--- config.mk ---
export PLATFORM = ihp-sg13g2
export DESIGN_NAME = truth_table_sweeper
export DESIGN_NICKNAME = d
export VERILOG_FILES = /design/src/rtl/tt_sweep_pkg.sv /design/src/rtl/sweep_settle_cnt.sv /design/src/rtl/truth_table_sweeper.sv
export SDC_FILE = /design/constraint.sdc
export NUM_CORES = 1
export LEC_CHECK = 0
export BUFFER_PORTS_ARGS = -buffer_cell sg13g2_buf_2
export CORE_MARGIN = 25
export CORE_UTILIZATION = 49
export DETAILED_ROUTE_END_ITERATION = 6
export PLACE_DENSITY = 0.74
export REMOVE_ABC_BUFFERS = 1
export SLEW_MARGIN = 20
export SYNTH_ARGS = -nofsm -noshare
export SYNTH_HDL_FRONTEND = slang
export SYNTH_SLANG_ARGS = --single-unit
--- constraint.sdc ---
create_clock -name clk -period 1 [get_ports clk]
set_input_delay 0.15 -clock clk [delete_from_list [all_inputs] [get_ports clk]]
set_output_delay 0.15 -clock clk [all_outputs]
set_load 0.01 [all_outputs]
--- src/rtl/tt_sweep_pkg.sv ---
// Shared definitions for the truth-table sweeper: state encoding, sizing
// constants, the default expected table and a settle-terminal helper.
package tt_sweep_pkg;

  localparam int NUM_VEC = 8;
  localparam int VEC_W   = 3;
  localparam int CNT_W   = 4;

  // Default expected table: d = (~a & ~b) | ~c, bit i for {a,b,c} = i.
  localparam logic [7:0] TT_DEFAULT = 8'h57;

  typedef enum logic [1:0] {
    ST_IDLE   = 2'd0,
    ST_HOLD   = 2'd1,
    ST_SAMPLE = 2'd2,
    ST_DONE   = 2'd3
  } state_e;

  // Counter value on the last HOLD cycle; unused when the settle time is 0.
  function automatic logic [CNT_W-1:0] settle_term(input int settle);
    logic [CNT_W-1:0] term;
    if (settle <= 0) begin
      term = 4'd0;
    end else begin
      term = CNT_W'(settle - 1);
    end
    return term;
  endfunction

endpackage

--- src/rtl/sweep_settle_cnt.sv ---
// Settle counter for the truth-table sweeper: synchronous clear has
// priority over increment, terminal flag marks the final HOLD cycle.
module sweep_settle_cnt
  import tt_sweep_pkg::*;
#(
  parameter logic [CNT_W-1:0] TERM = 4'd1
) (
  input  logic clk,
  input  logic rst_n,
  input  logic clr_i,
  input  logic en_i,
  output logic term_o
);

  logic [CNT_W-1:0] cnt_q;
  logic [CNT_W-1:0] cnt_d;

  // Next count: clear wins, otherwise count while enabled.
  always_comb begin
    cnt_d = cnt_q;
    if (clr_i) begin
      cnt_d = 4'd0;
    end else if (en_i) begin
      cnt_d = cnt_q + 4'd1;
    end else begin
      cnt_d = cnt_q;
    end
  end

  // Count register.
  always_ff @(posedge clk or negedge rst_n) begin
    if (!rst_n) begin
      cnt_q <= 4'd0;
    end else begin
      cnt_q <= cnt_d;
    end
  end

  assign term_o = (cnt_q == TERM);

endmodule

--- src/rtl/truth_table_sweeper.sv ---
// Truth-table sweeper: walks {a,b,c} through 000..111, holds each vector
// SETTLE+1 cycles, compares the unit output against EXPECTED in the last
// cycle and reports a per-vector fail mask, a fail count and a verdict.
// Optional feature macro: TT_SWEEP_EARLY_ABORT_EN (first mismatch ends
// the sweep immediately).
module truth_table_sweeper
  import tt_sweep_pkg::*;
#(
  parameter logic [7:0] EXPECTED = TT_DEFAULT,
  parameter int         SETTLE   = 2
) (
  input  logic       clk,
  input  logic       rst_n,
  input  logic       start,
  input  logic       f_out,
  output logic       vec_a,
  output logic       vec_b,
  output logic       vec_c,
  output logic       busy,
  output logic       done,
  output logic       pass,
  output logic [7:0] fail_mask,
  output logic [3:0] fail_count
);

  localparam logic             SETTLE_ZERO = (SETTLE == 0);
  localparam logic [CNT_W-1:0] TERM        = settle_term(SETTLE);
`ifdef TT_SWEEP_EARLY_ABORT_EN
  localparam logic             EARLY_ABORT = 1'b1;
`else
  localparam logic             EARLY_ABORT = 1'b0;
`endif

  state_e           state_q, state_d;
  logic [VEC_W-1:0] idx_q, idx_d;
  logic [7:0]       mask_q, mask_d;
  logic [3:0]       count_q, count_d;
  logic             busy_q, busy_d;
  logic             done_q, done_d;
  logic             pass_q, pass_d;
  logic             cnt_clr_s;
  logic             cnt_en_s;
  logic             cnt_term_s;
  logic             mismatch_s;
  logic             finish_s;

  sweep_settle_cnt #(
    .TERM (TERM)
  ) u_settle_cnt (
    .clk    (clk),
    .rst_n  (rst_n),
    .clr_i  (cnt_clr_s),
    .en_i   (cnt_en_s),
    .term_o (cnt_term_s)
  );

  // Next-state and registered-output logic for the sweep FSM.
  always_comb begin
    state_d    = state_q;
    idx_d      = idx_q;
    mask_d     = mask_q;
    count_d    = count_q;
    busy_d     = busy_q;
    done_d     = 1'b0;
    pass_d     = pass_q;
    cnt_clr_s  = 1'b0;
    cnt_en_s   = 1'b0;
    mismatch_s = (f_out != EXPECTED[idx_q]);
    finish_s   = 1'b0;
    case (state_q)
      ST_IDLE: begin
        if (start) begin
          idx_d     = 3'd0;
          mask_d    = 8'h00;
          count_d   = 4'd0;
          pass_d    = 1'b0;
          busy_d    = 1'b1;
          cnt_clr_s = 1'b1;
          state_d   = SETTLE_ZERO ? ST_SAMPLE : ST_HOLD;
        end else begin
          state_d = ST_IDLE;
        end
      end
      ST_HOLD: begin
        if (cnt_term_s) begin
          state_d = ST_SAMPLE;
        end else begin
          cnt_en_s = 1'b1;
        end
      end
      ST_SAMPLE: begin
        if (mismatch_s) begin
          mask_d[idx_q] = 1'b1;
          count_d       = count_q + 4'd1;
        end else begin
          count_d = count_q;
        end
        // Last vector, or the first mismatch when early abort is built in.
        finish_s = (idx_q == 3'd7) || (EARLY_ABORT && mismatch_s);
        if (finish_s) begin
          state_d = ST_DONE;
          busy_d  = 1'b0;
          done_d  = 1'b1;
          pass_d  = (count_d == 4'd0);
        end else begin
          idx_d     = idx_q + 3'd1;
          cnt_clr_s = 1'b1;
          state_d   = SETTLE_ZERO ? ST_SAMPLE : ST_HOLD;
        end
      end
      ST_DONE: begin
        state_d = ST_IDLE;
      end
      default: begin
        state_d = ST_IDLE;
        busy_d  = 1'b0;
      end
    endcase
  end

  // State and output registers; reset discards any partial sweep.
  always_ff @(posedge clk or negedge rst_n) begin
    if (!rst_n) begin
      state_q <= ST_IDLE;
      idx_q   <= 3'd0;
      mask_q  <= 8'h00;
      count_q <= 4'd0;
      busy_q  <= 1'b0;
      done_q  <= 1'b0;
      pass_q  <= 1'b0;
    end else begin
      state_q <= state_d;
      idx_q   <= idx_d;
      mask_q  <= mask_d;
      count_q <= count_d;
      busy_q  <= busy_d;
      done_q  <= done_d;
      pass_q  <= pass_d;
    end
  end

  assign vec_a      = idx_q[2];
  assign vec_b      = idx_q[1];
  assign vec_c      = idx_q[0];
  assign busy       = busy_q;
  assign done       = done_q;
  assign pass       = pass_q;
  assign fail_mask  = mask_q;
  assign fail_count = count_q;

endmodule

==> results by group, run 1 <==
Outcome
  • Status: complete, no violations

Placement
  • DP Worst Slack: ~0.018 ns
  • Post-DP HPWL: ~3000 µm
  • Port bufs: 21
  • GPL Wtd Cong: between 0.4 and 0.5

Synth
  • Distinct cells, synth: 25
  • Dominant synthesized flop cell: dfrbpq_1
  • Area contributors post-synth: dfrbpq_1 (56%), nor2_1 (4.8%), nand3_1 (3.9%), a21oi_1 (3.5%), nand2_1 (3.5%)
  • Commonest cells post-synth: dfrbpq_1 (24), nor2_1 (14), nand2_1 (10)
  • Post-synthesis compound-gate area fraction: under 10%
  • Register area share after synthesis: a little under three fifths
  • Top-area cell type share of the netlist area: a little under three fifths
  • Synth area leader: dfrbpq_1
  • Synthesized area per cell: roughly 18 µm²
  • Xor/xnor cell area share of the yosys netlist: ~2.8%
  • Register bit total from synthesis: 24
  • Mux share of post-synthesis cell area: 0.866%
  • Netlist Area Pre-Place: 0.00210 mm²
  • Most common cell in the netlist: dfrbpq_1
  • Yosys warns: 1
  • Simple-Gate Fraction of Synth Area: 26.5%
  • Post-Synthesis Cells: approximately 120
  • Largest family of logic cells by synthesized area: simple AND/OR/NAND/NOR gates

Floorplan
  • Starting density of the core: 53.5%
  • TAP cells: 0
  • Cell Rows: 16
  • CORE AREA: around 0.0039 mm²
  • Die Footprint: between 0.01 and 0.015 mm²
  • DIE HEIGHT: between 100 and 150 µm
  • I/O pin cnt: 22
  • Die width: roughly 120 µm

Timing
  • Max-slew headroom: a little over 90%
  • Worst Skew: ~0.0062 ns
  • Max-fanout violation count: 0
  • Slew Viols, Final: 0
  • Max Clk Rate: around 1.0 GHz
  • Worst-margin pin slew: 0.198 ns
  • Fin Setup TNS: 0 ns
  • RSZ-0062 raised after global routing: true
  • Minimum clock period: around 0.98 ns
  • Worst Setup Slack, final: between 0.02 and 0.025 ns
  • Period utilization: between 90% and 100%
  • Hold Vio Cnt, Final: 0
  • Final setup viols: 0

Worst setup path
  • Top delay family on crit path: simple AND/OR/NAND/NOR gates
  • Critical Path RT: 1.08 ns
  • Crit Path Class: register to register
  • WP buf/inv: 1
  • Startpoint class of the critical path: register
  • Worst-path cell chain: o21ai_1, xnor2_1, buf_2, or4_1, nand3_1
  • Slowest stage delay, CP: 0.21 ns
  • Worst Path Arrival: roughly 1.1 ns
  • Critical path capture point type: register
  • Critical-path maximum fanout: 5
  • CP max stage cell: dfrbpq_2

Clocking
  • Clk Latency, worst-skew pair: ~0.20 ns
  • CTS Buf Count: 5
  • Post-CTS Hold Buffers: 0
  • Clk slew on worst S/H paths: 0.07 ns
  • CTS Buffer Depth: 2
  • Post-CTS setup buffer count: 0
  • CTS tree: built
  • CTS H-tree lvls: 2
  • Clk sink count: 24
  • CTS root buffer: buf_2

Drt
  • Routed len/inst: approximately 24 µm
  • Post-route ant nets: 0
  • Vias: around 960
  • Metal2 Routed Length: 1980 µm
  • DRC viols: 0
  • DRT Wirelength: approximately 3800 µm
  • DR WL Metal4: 167 µm
  • Highest Signal Layer: Metal5
  • DRT Pass-1 Iters: 4
  • Vias per std cell: around 6.1
  • Metal3 wire length: roughly 1600 µm
  • Starting DRT DRC Count: 85

Power
  • Cell area power density: 1090 mW/mm²
  • Lkg Pwr: ~100 nW
  • Peak supply drop: 15.4 mV
  • Overall Power: between 2 and 3 mW

Final layout
  • Fin nets: 163
  • Sequential cell area: about 0.0012 mm²
  • Number of fill cells: 210
  • Multi-input gate area: roughly 860 µm²
  • Share of cells above drive strength 1: between 20% and 30%
  • Area delta synth->final: 16.7%
  • Ant diodes: 0

Run
  • Max Cap Viol: 0

Global routing
  • Grt ovf: 0
  • Initial antenna violation count: 0
  • Gr usage total: under 10%
  • Largest net degree at the start of global routing: 9
  • Vias in the first global route: about 1000
  • First-pass GRT wire length: around 6000 µm

Min path
  • Class of the worst hold path: input pin to asynchronous set/reset pin
## final cells by class
cell class                 count  area share [%]
multi-input combinational     84            35.2
sequential                    24            48.3
clock buffer                   5            1.85
inverter                       8            1.78
timing repair buffer          36            12.8
## flip-flops by register name, indices dropped and copies added (netlist names)
register            flops
fail_mask               8
fail_count              4
u_settle_cnt.cnt_q      4
idx_q                   3
state_q                 2
busy                    1
done                    1
pass                    1
## per-stage QoR
step	cells	utilization, %	instance area [µm²]	hold WS [ns]
2_1_floorplan	116	-	2040	0.247
3_3_place_gp	152	59.9	2350	0.273
3_5_place_dp	152	59.9	2350	0.273
4_1_cts	157	61.0	2390	0.180
5_1_grt	157	62.4	2450	0.171
6_report	157	62.4	2450	0.187
## cell usage in the layout (no fill, tap or decap)
| cell type | Yosys | final |
|---|---|---|
| nand3b_1 | 2 | 2 |
| nand4_1 | 3 | 3 |
| nor2b_2 | 1 | 1 |
| nand2_1 | 10 | 10 |
| o21ai_1 | 6 | 6 |
| buf_2 | 0 | 30 |
| or3_1 | 1 | 1 |
| inv_1 | 8 | 8 |
| and4_2 | 1 | 1 |
| xnor2_1 | 1 | 1 |
| nor2b_1 | 3 | 3 |
| buf_1 | 1 | 10 |
| xor2_1 | 3 | 3 |
| and2_1 | 2 | 2 |
| nor4_2 | 0 | 3 |
| nor3_1 | 5 | 4 |
| a21o_1 | 5 | 5 |
| nor3_2 | 0 | 1 |
| a21oi_1 | 8 | 8 |
| mux2_1 | 1 | 1 |
| or4_1 | 3 | 3 |
| nand3_1 | 9 | 9 |
| nor2_1 | 14 | 14 |
| or2_1 | 2 | 2 |
| buf_4 | 0 | 1 |
| nand2b_2 | 1 | 1 |
| dfrbpq_2 | 0 | 3 |
| dfrbpq_1 | 24 | 21 |
## power by group
| group | switching (mW) | internal, mW |
|---|---|---|
| Clock | 0.186 | 0.100 |
| Sequential | 0.140 | 1.56 |
| Combinational | 0.369 | 0.308 |
## path summary, 6_finish.rpt
path                              start               endpoint  slack (ns)  cells past startpoint
min in group clk                  f_out           fail_mask[5]        0.21                      3
setup / recovery               idx_q[2]          fail_count[2]        0.02                      5
max in group asynchronous         rst_n  u_settle_cnt.cnt_q[0]        0.61                      2
setup reg to reg               idx_q[2]          fail_count[2]        0.02                      5
hold / removal                    rst_n           fail_mask[0]        0.19                      1
hold reg to reg            fail_mask[4]           fail_mask[4]        0.29                      2
## repair_timing
| action | CTS | global route |
|---|---|---|
| pin swaps | 0 | 7 |
| endpoints found under the setup margin | 1 | 16 |
| cloned | 0 | 0 |
| gates resized for setup | 0 | 10 |
## cells by family (layout without fill, tap and decap cells)
kind of cell	Yosys count	count (layout)
AO/OA/AOI/OAI	19	19
XOR/XNOR	4	4
buffers and inverters	11	49
flip-flops	24	24
multiplexers	1	1
AND/OR/NAND/NOR	60	60
## layer usage
layer | vias to the layer above | track usage (%)
Metal3 | 34 | 6.26
Metal2 | 411 | 10.0
Metal5 | - | 0
Metal4 | 2 | 0.407
Metal1 | 509 | -
Power figures use the tool's default switching activity.
==> run 2, diff against run 1 <==
ABC_CLOCK_PERIOD_IN_PS = 1200   (was not set)
CORE_AREA = 25 25 88 91   (was not set)
CORE_MARGIN = not set   (was 25)
CORE_UTILIZATION = not set   (was 49)
DIE_AREA = 0 0 113 116   (was not set)
PLACE_DENSITY = 0.77   (was 0.74)
clock period = 1.2 ns   (was 1 ns; I/O delays follow)
==> results by group, run 2 (synthesis gave the netlist of run 1 again) <==
Outcome
  • Status: complete, no violations

Drt
  • Post-route ant nets: 0 (unchanged)
  • DRT Pass-1 Iters: 4 (unchanged)
  • Vias per std cell: 5.87 (-3.6%)
  • Metal2 Routed Length: 1860 µm (-6.2%)
  • Vias: 892 (-6.7%)
  • Routed len/inst: 22.8 µm (-5.0%)
  • Starting DRT DRC Count: 40 (-53%)
  • DRT Wirelength: 3470 µm (-8.1%)
  • DRC viols: 0 (unchanged)
  • DR WL Metal4: 60 µm (-64%)
  • Metal3 wire length: 1540 µm (-4.5%)

Global routing
  • Most Crowded Layer GR: Metal2
  • Metal4 usage in global routing: 0% (-0.41 points)
  • Gr usage total: 3.85% (-0.20 points)
  • Grt ovf: 0 (unchanged)
  • Largest net degree at the start of global routing: 9 (unchanged)
  • Vias in the first global route: 874 (-12%)
  • First-pass GRT wire length: 5430 µm (-11%)
  • Metal3 GRT Util: 6.19% (-0.071 points)
  • Initial antenna violation count: 0 (unchanged)
  • Metal2 usage: 9.53% (-0.50 points)

Final layout
  • Ant diodes: 0 (unchanged)
  • Most frequent cells in the layout: buf_2 (26), dfrbpq_1 (24), nor2_1 (14)
  • Fin cells: 152 (-3.2%)
  • Share of cells above drive strength 1: 19.1% (-7.0 points)
  • Largest register FFs: 8 (unchanged)
  • Fin nets: 158 (-3.1%)
  • Commonest non-fill, non-tap cell in the layout: buf_2
  • Area delta synth->final: 12.1%

Clocking
  • Clk sink count: 24 (unchanged)
  • CTS root buffer: buf_2
  • CTS Buffer Depth: 2 (unchanged)
  • CTS tree: built
  • Clk Latency, worst-skew pair: 0.20 ns (about the same)
  • Clk slew on worst S/H paths: 0.07 ns (about the same)
  • Post_cts resized: 0 (unchanged)
  • Post-CTS setup buffer count: 0 (unchanged)
  • CTS H-tree lvls: 2 (unchanged)
  • Post-CTS Hold Buffers: 0 (unchanged)
  • CTS Buf Count: 5 (unchanged)

Worst setup path
  • Worst Path Arrival: 1.11 ns (+0.05 ns)
  • Capture point of the worst reg-to-reg path: pass
  • R2R cell count: 4 (-1)
  • CP startpoint: idx_q[2]
  • Critical Path RT: 1.28 ns (+0.20 ns)
  • Reg2reg setup slack: 0.17 ns (+0.15 ns)
  • Startpoint class of the critical path: register
  • Critical-path maximum fanout: 6 (+1)
  • Critical path capture point type: register
  • Worst Setup EP: pass
  • Crit Path Class: register to register
  • R2r startpoint: idx_q[2]

Power
  • Cell area power density: 917 mW/mm² (-16%)
  • Lkg Pwr: 115 nW (+12%)
  • Peak supply drop: 5.95 mV (-61%)
  • Overall Power: 2.15 mW (-19%)

Timing
  • Slew Viols, Final: 0 (unchanged)
  • Max-fanout violation count: 0 (unchanged)
  • Fin Setup TNS: 0 ns (unchanged)
  • Max Clk Rate: 0.968 GHz (-5.3%)
  • Final setup viols: 0 (unchanged)
  • RSZ-0062 raised after global routing: false
  • Worst Skew: 0.00801 ns (+0.00185 ns)
  • Minimum clock period: 1.03 ns (+0.0544 ns)
  • Worst Setup Slack, final: 0.167 ns (+0.146 ns)
  • Period utilization: 86.0% (-12 points)
  • Max-slew headroom: 87.3% (-4.8 points)
  • Hold Vio Cnt, Final: 0 (unchanged)
  • Worst-margin pin slew: 0.319 ns (+0.121 ns)

Floorplan
  • Starting density of the core: 52.3% (-1.2 points)
  • Cell Rows: 17 (+1)
  • I/O pin cnt: 22 (unchanged)
  • DIE HEIGHT: 116 µm (+0.52%)
  • CORE AREA: 0.00401 mm² (+2.3%)
  • TAP cells: 0 (unchanged)
  • Die Footprint: 0.0131 mm² (-1.6%)
  • Die width: 113 µm (-2.1%)

Placement
  • Placed cells: 147 (-3.3%)
  • Post-DP HPWL: 2810 µm (-7.2%)
  • Port bufs: 21 (unchanged)
  • GPL Wtd Cong: 0.501 (+1.1%)
  • DP Worst Slack: 0.196 ns (+0.179 ns)

Run
  • Max Cap Viol: 0 (unchanged)

Min path
  • Class of the worst hold path: input pin to asynchronous set/reset pin
-- run 2: cell count changes in the layout (fill, tap and decap cells not counted) --
cell / previous run / this run
nor4_2: 3 / 0
nor3_1: 4 / 5
buf_4: 1 / 0
dfrbpq_2: 3 / 0
nor3_2: 1 / 0
dfrbpq_1: 21 / 24
nor4_1: 0 / 3
buf_2: 30 / 26
-- run 2: critical path, stage by stage (launching register included) --
cell,delay [ns]
dfrbpq_1,0.21
o21ai_1,0.15
xnor2_1,0.26
mux2_1,0.22
o21ai_1,0.07
-- run 2: cell type report --
type                            instances  area [µm²]
Inverter                                8        43.5
Sequential cell                        24        1180
Clock buffer                            5        45.4
Multi-Input combinational cell         84         822
Fill cell                             214        1660
Timing Repair Buffer                   31         263
-- run 2: layer usage --
layer,share of wire [%],vias to the layer above
Metal5,0,-
Metal4,1.7,0
Metal3,45,17
Metal2,54,375
Metal1,-,500
-- run 2: stage by stage --
stage | util, % | hold WS [ns] | cell area [µm²]
2_1_floorplan | - | 0.277 | 2040
3_3_place_gp | 57.5 | 0.271 | 2300
3_5_place_dp | 57.5 | 0.276 | 2300
4_1_cts | 58.6 | 0.159 | 2350
5_1_grt | 58.6 | 0.143 | 2350
6_report | 58.6 | 0.164 | 2350
-- run 2: how the worst min path moves through the flow --
stage / from / endpoint / cells after the start / slack (ns)
2_1_floorplan: rst_n / busy / 0 / 0.28
3_3_place_gp: fail_mask[6] / fail_mask[6] / 2 / 0.27
3_5_place_dp: fail_mask[7] / fail_mask[7] / 2 / 0.28
4_1_cts: rst_n / fail_mask[2] / 1 / 0.16
5_1_grt: rst_n / fail_mask[6] / 1 / 0.14
6_report: rst_n / fail_mask[6] / 1 / 0.16
-- run 2: power breakdown --
group	internal [mW]	total (mW)	switching [mW]
Combinational	0.227	0.512	0.285
Clock	0.0835	0.243	0.160
Sequential	1.29	1.40	0.107
Total	1.60	2.15	0.551
==> run 3, diff against run 2 <==
ABC_AREA = 1   (was not set)
PLACE_DENSITY = 0.76   (was 0.77)
==> results by group, run 3 <==
Synth
  • Yosys warns: 1 (unchanged)
  • Post-Synthesis Cells: 135 (+13%)
  • Distinct cells, synth: 19 (-24%)
  • Register area share after synthesis: 56.4% (+0.34 points)
  • Register bit total from synthesis: 24 (unchanged)
  • Area contributors post-synth: dfrbpq_1 (56%), nand2_1 (7.0%), inv_1 (6.3%), a21oi_1 (5.7%), nor2_1 (4.9%)
  • Top-area cell type share of the netlist area: 56.4% (+0.34 points)
  • Synth area leader: dfrbpq_1
  • Dominant synthesized flop cell: dfrbpq_1
  • Commonest cells post-synth: dfrbpq_1 (24), inv_1 (24), nand2_1 (20)
  • Netlist Area Pre-Place: 0.00208 mm² (-0.61%)
  • Synthesized area per cell: 15.4 µm² (-12%)

Timing
  • Slew Viols, Final: 0 (unchanged)
  • Max Clk Rate: 0.865 GHz (-11%)
  • Hold Vio Cnt, Final: 0 (unchanged)
  • Worst-margin pin slew: 0.294 ns (-0.0258 ns)
  • Minimum clock period: 1.16 ns (+0.124 ns)
  • Final hold slack: 0.206 ns (+0.0423 ns)
  • Max-slew headroom: 88.3% (+1.0 points)
  • Worst Setup Slack, final: 0.0434 ns (-0.124 ns)
  • Period utilization: 96.4% (+10 points)
  • Worst Skew: 0.00629 ns (-0.00172 ns)
  • RSZ-0062 raised after global routing: true
  • Final setup viols: 0 (unchanged)
  • Max-fanout violation count: 0 (unchanged)

Floorplan
  • Cell Rows: 17 (unchanged)
  • TAP cells: 0 (unchanged)
  • Starting density of the core: 51.9% (-0.32 points)
  • CORE AREA: 0.00401 mm² (unchanged)
  • DIE HEIGHT: 116 µm (unchanged)
  • Die width: 113 µm (unchanged)
  • Die Footprint: 0.0131 mm² (unchanged)
  • I/O pin cnt: 22 (unchanged)

Worst setup path
  • R2r startpoint: idx_q[0]
  • Worst-path cell chain: nor2b_2, nor2b_2, nor2_2, nand3_1, nor2_2, xor2_1, nand2_1, nand2_1
  • Critical path capture point type: register
  • Worst Path Arrival: 1.25 ns (+0.14 ns)
  • Slowest stage delay, CP: 0.23 ns (-0.03 ns)
  • CP max stage cell: dfrbpq_2
  • Critical Path RT: 1.29 ns (about the same)
  • Startpoint class of the critical path: register
  • Reg2reg setup slack: 0.04 ns (-0.12 ns)
  • Capture point of the worst reg-to-reg path: fail_count[3]
  • Crit Path Class: register to register
  • R2R cell count: 8 (+4)
  • Critical-path maximum fanout: 6 (unchanged)

Drt
  • Post-route ant nets: 0 (unchanged)
  • DRT Wirelength: 3950 µm (+14%)
  • DRC viols: 0 (unchanged)
  • Starting DRT DRC Count: 87 (+120%)
  • Routed len/inst: 22.3 µm (-2.2%)
  • DRT Pass-1 Iters: 4 (unchanged)
  • Vias per std cell: 5.68 (-3.2%)
  • Vias: 1005 (+13%)

Run
  • Max Cap Viol: 0 (unchanged)

Power
  • Overall Power: 2.35 mW (+9.0%)
  • Lkg Pwr: 106 nW (-7.9%)
  • Cell area power density: 959 mW/mm² (+4.6%)
  • Peak supply drop: 7.03 mV (+18%)

Global routing
  • Largest net degree at the start of global routing: 9 (unchanged)
  • Initial antenna violation count: 0 (unchanged)
  • Grt ovf: 0 (unchanged)
  • Gr usage total: 4.34% (+0.49 points)
  • Vias in the first global route: 973 (+11%)
  • First-pass GRT wire length: 6130 µm (+13%)

Final layout
  • Multi-input gate area: 769 µm² (-6.4%)
  • Fin nets: 183 (+16%)
  • Number of fill cells: 228 (+6.5%)
  • Ant diodes: 0 (unchanged)
  • Sequential cell area: 0.00118 mm² (+0.46%)
  • Most frequent cells in the layout: buf_2 (26), inv_1 (24), dfrbpq_1 (21)
  • Share of cells above drive strength 1: 22.6% (+3.5 points)
  • Area delta synth->final: 17.5%
  • Post-layout utilization of the core: 61.0% (+2.4 points)
  • Largest register FFs: 8 (unchanged)
  • Commonest non-fill, non-tap cell in the layout: buf_2

Placement
  • DP Worst Slack: 0.0521 ns (-0.144 ns)
  • GPL Wtd Cong: 0.501 (+0.14%)
  • Post-DP HPWL: 3010 µm (+7.3%)
  • Port bufs: 21 (unchanged)

Clocking
  • Clk Latency, worst-skew pair: 0.20 ns (about the same)
  • Clk sink count: 24 (unchanged)
  • Post-CTS Hold Buffers: 0 (unchanged)
  • CTS root buffer: buf_2
  • Clk slew on worst S/H paths: 0.07 ns (about the same)
  • CTS Buf Count: 5 (unchanged)
  • CTS H-tree lvls: 2 (unchanged)
  • CTS tree: built
  • CTS Buffer Depth: 2 (unchanged)

Min path
  • Class of the worst hold path: input pin to asynchronous set/reset pin

Outcome
  • Status: complete, no violations
-- run 3: cell types whose count changed after synthesis, sizes merged, moves of 3 or more --
cell   before  now
inv         8   25
nand2      10   20
a21oi       8   13
nor2       14   19
a21o        5    1
nand3       9    6
nor4        3    0
or4         3    0
-- run 3: through the flow --
| step | instance area (µm²) | setup TNS [ns] | instances |
|---|---|---|---|
| after global routing | 2450 | -0.0949 | 177 |
| final | 2450 | 0 | 177 |
| after floorplan | 2080 | 0 | 134 |
| after detailed placement | 2320 | 0 | 162 |
| after global placement | 2320 | 0 | 162 |
| after CTS | 2360 | 0 | 167 |
-- run 3: routing by layer --
layer | global-route usage [%] | vias to the layer above | wire (µm)
Metal1 | - | 536 | -
Metal5 | 0 | - | 0
Metal4 | 0.211 | 0 | 127
Metal2 | 11.1 | 445 | 2240
Metal3 | 6.52 | 24 | 1570
-- run 3: how the worst max path moves through the flow --
| stage | startpoint | endpoint | slack [ns] | depth (start not counted) |
|---|---|---|---|---|
| 5_1_grt | idx_q[0] | fail_count[3] | -0.04 | 8 |
| 4_1_cts | idx_q[0] | fail_count[3] | 0.03 | 8 |
| 3_5_place_dp | idx_q[0] | fail_count[3] | 0.05 | 8 |
| 3_3_place_gp | idx_q[0] | fail_count[3] | 0.11 | 8 |
| 2_1_floorplan | state_q[0] | idx_q[1] | 0.11 | 5 |
| 6_report | idx_q[0] | fail_count[3] | 0.04 | 8 |
-- run 3: what timing repair did --
action                                  CTS  global route
endpoints found under the setup margin    0            12
setup buffers                             0            10
gates resized for setup                   0             5
-- run 3: area by class of cell --
class	count	area share, %
timing repair buffer	38	12.8
clock buffer	5	1.85
sequential	24	48.3
inverter	25	5.63
multi-input combinational	85	31.4
-- run 3: power by group --
part | internal, mW | switching (mW)
clock network | 0.0835 | 0.159
registers | 1.36 | 0.0897
logic | 0.250 | 0.409
total | 1.69 | 0.657
-- run 3: cell families after synthesis --
family                    after synthesis  share of synthesized area, %
and+or+nand+nor                        60                          24.7
buffers and inverters                  26                          6.97
DFF                                    24                          56.4
AOI/OAI and AO/OA                      22                          9.76
xor gates and xnor gates                3                          2.09
-- run 3: critical path: cells and delay by family, from the launching register on --
family / cells / cell delay, ns
XOR/XNOR: 1 / 0.11
AND/OR/NAND/NOR: 7 / 0.70
flip-flops: 1 / 0.23
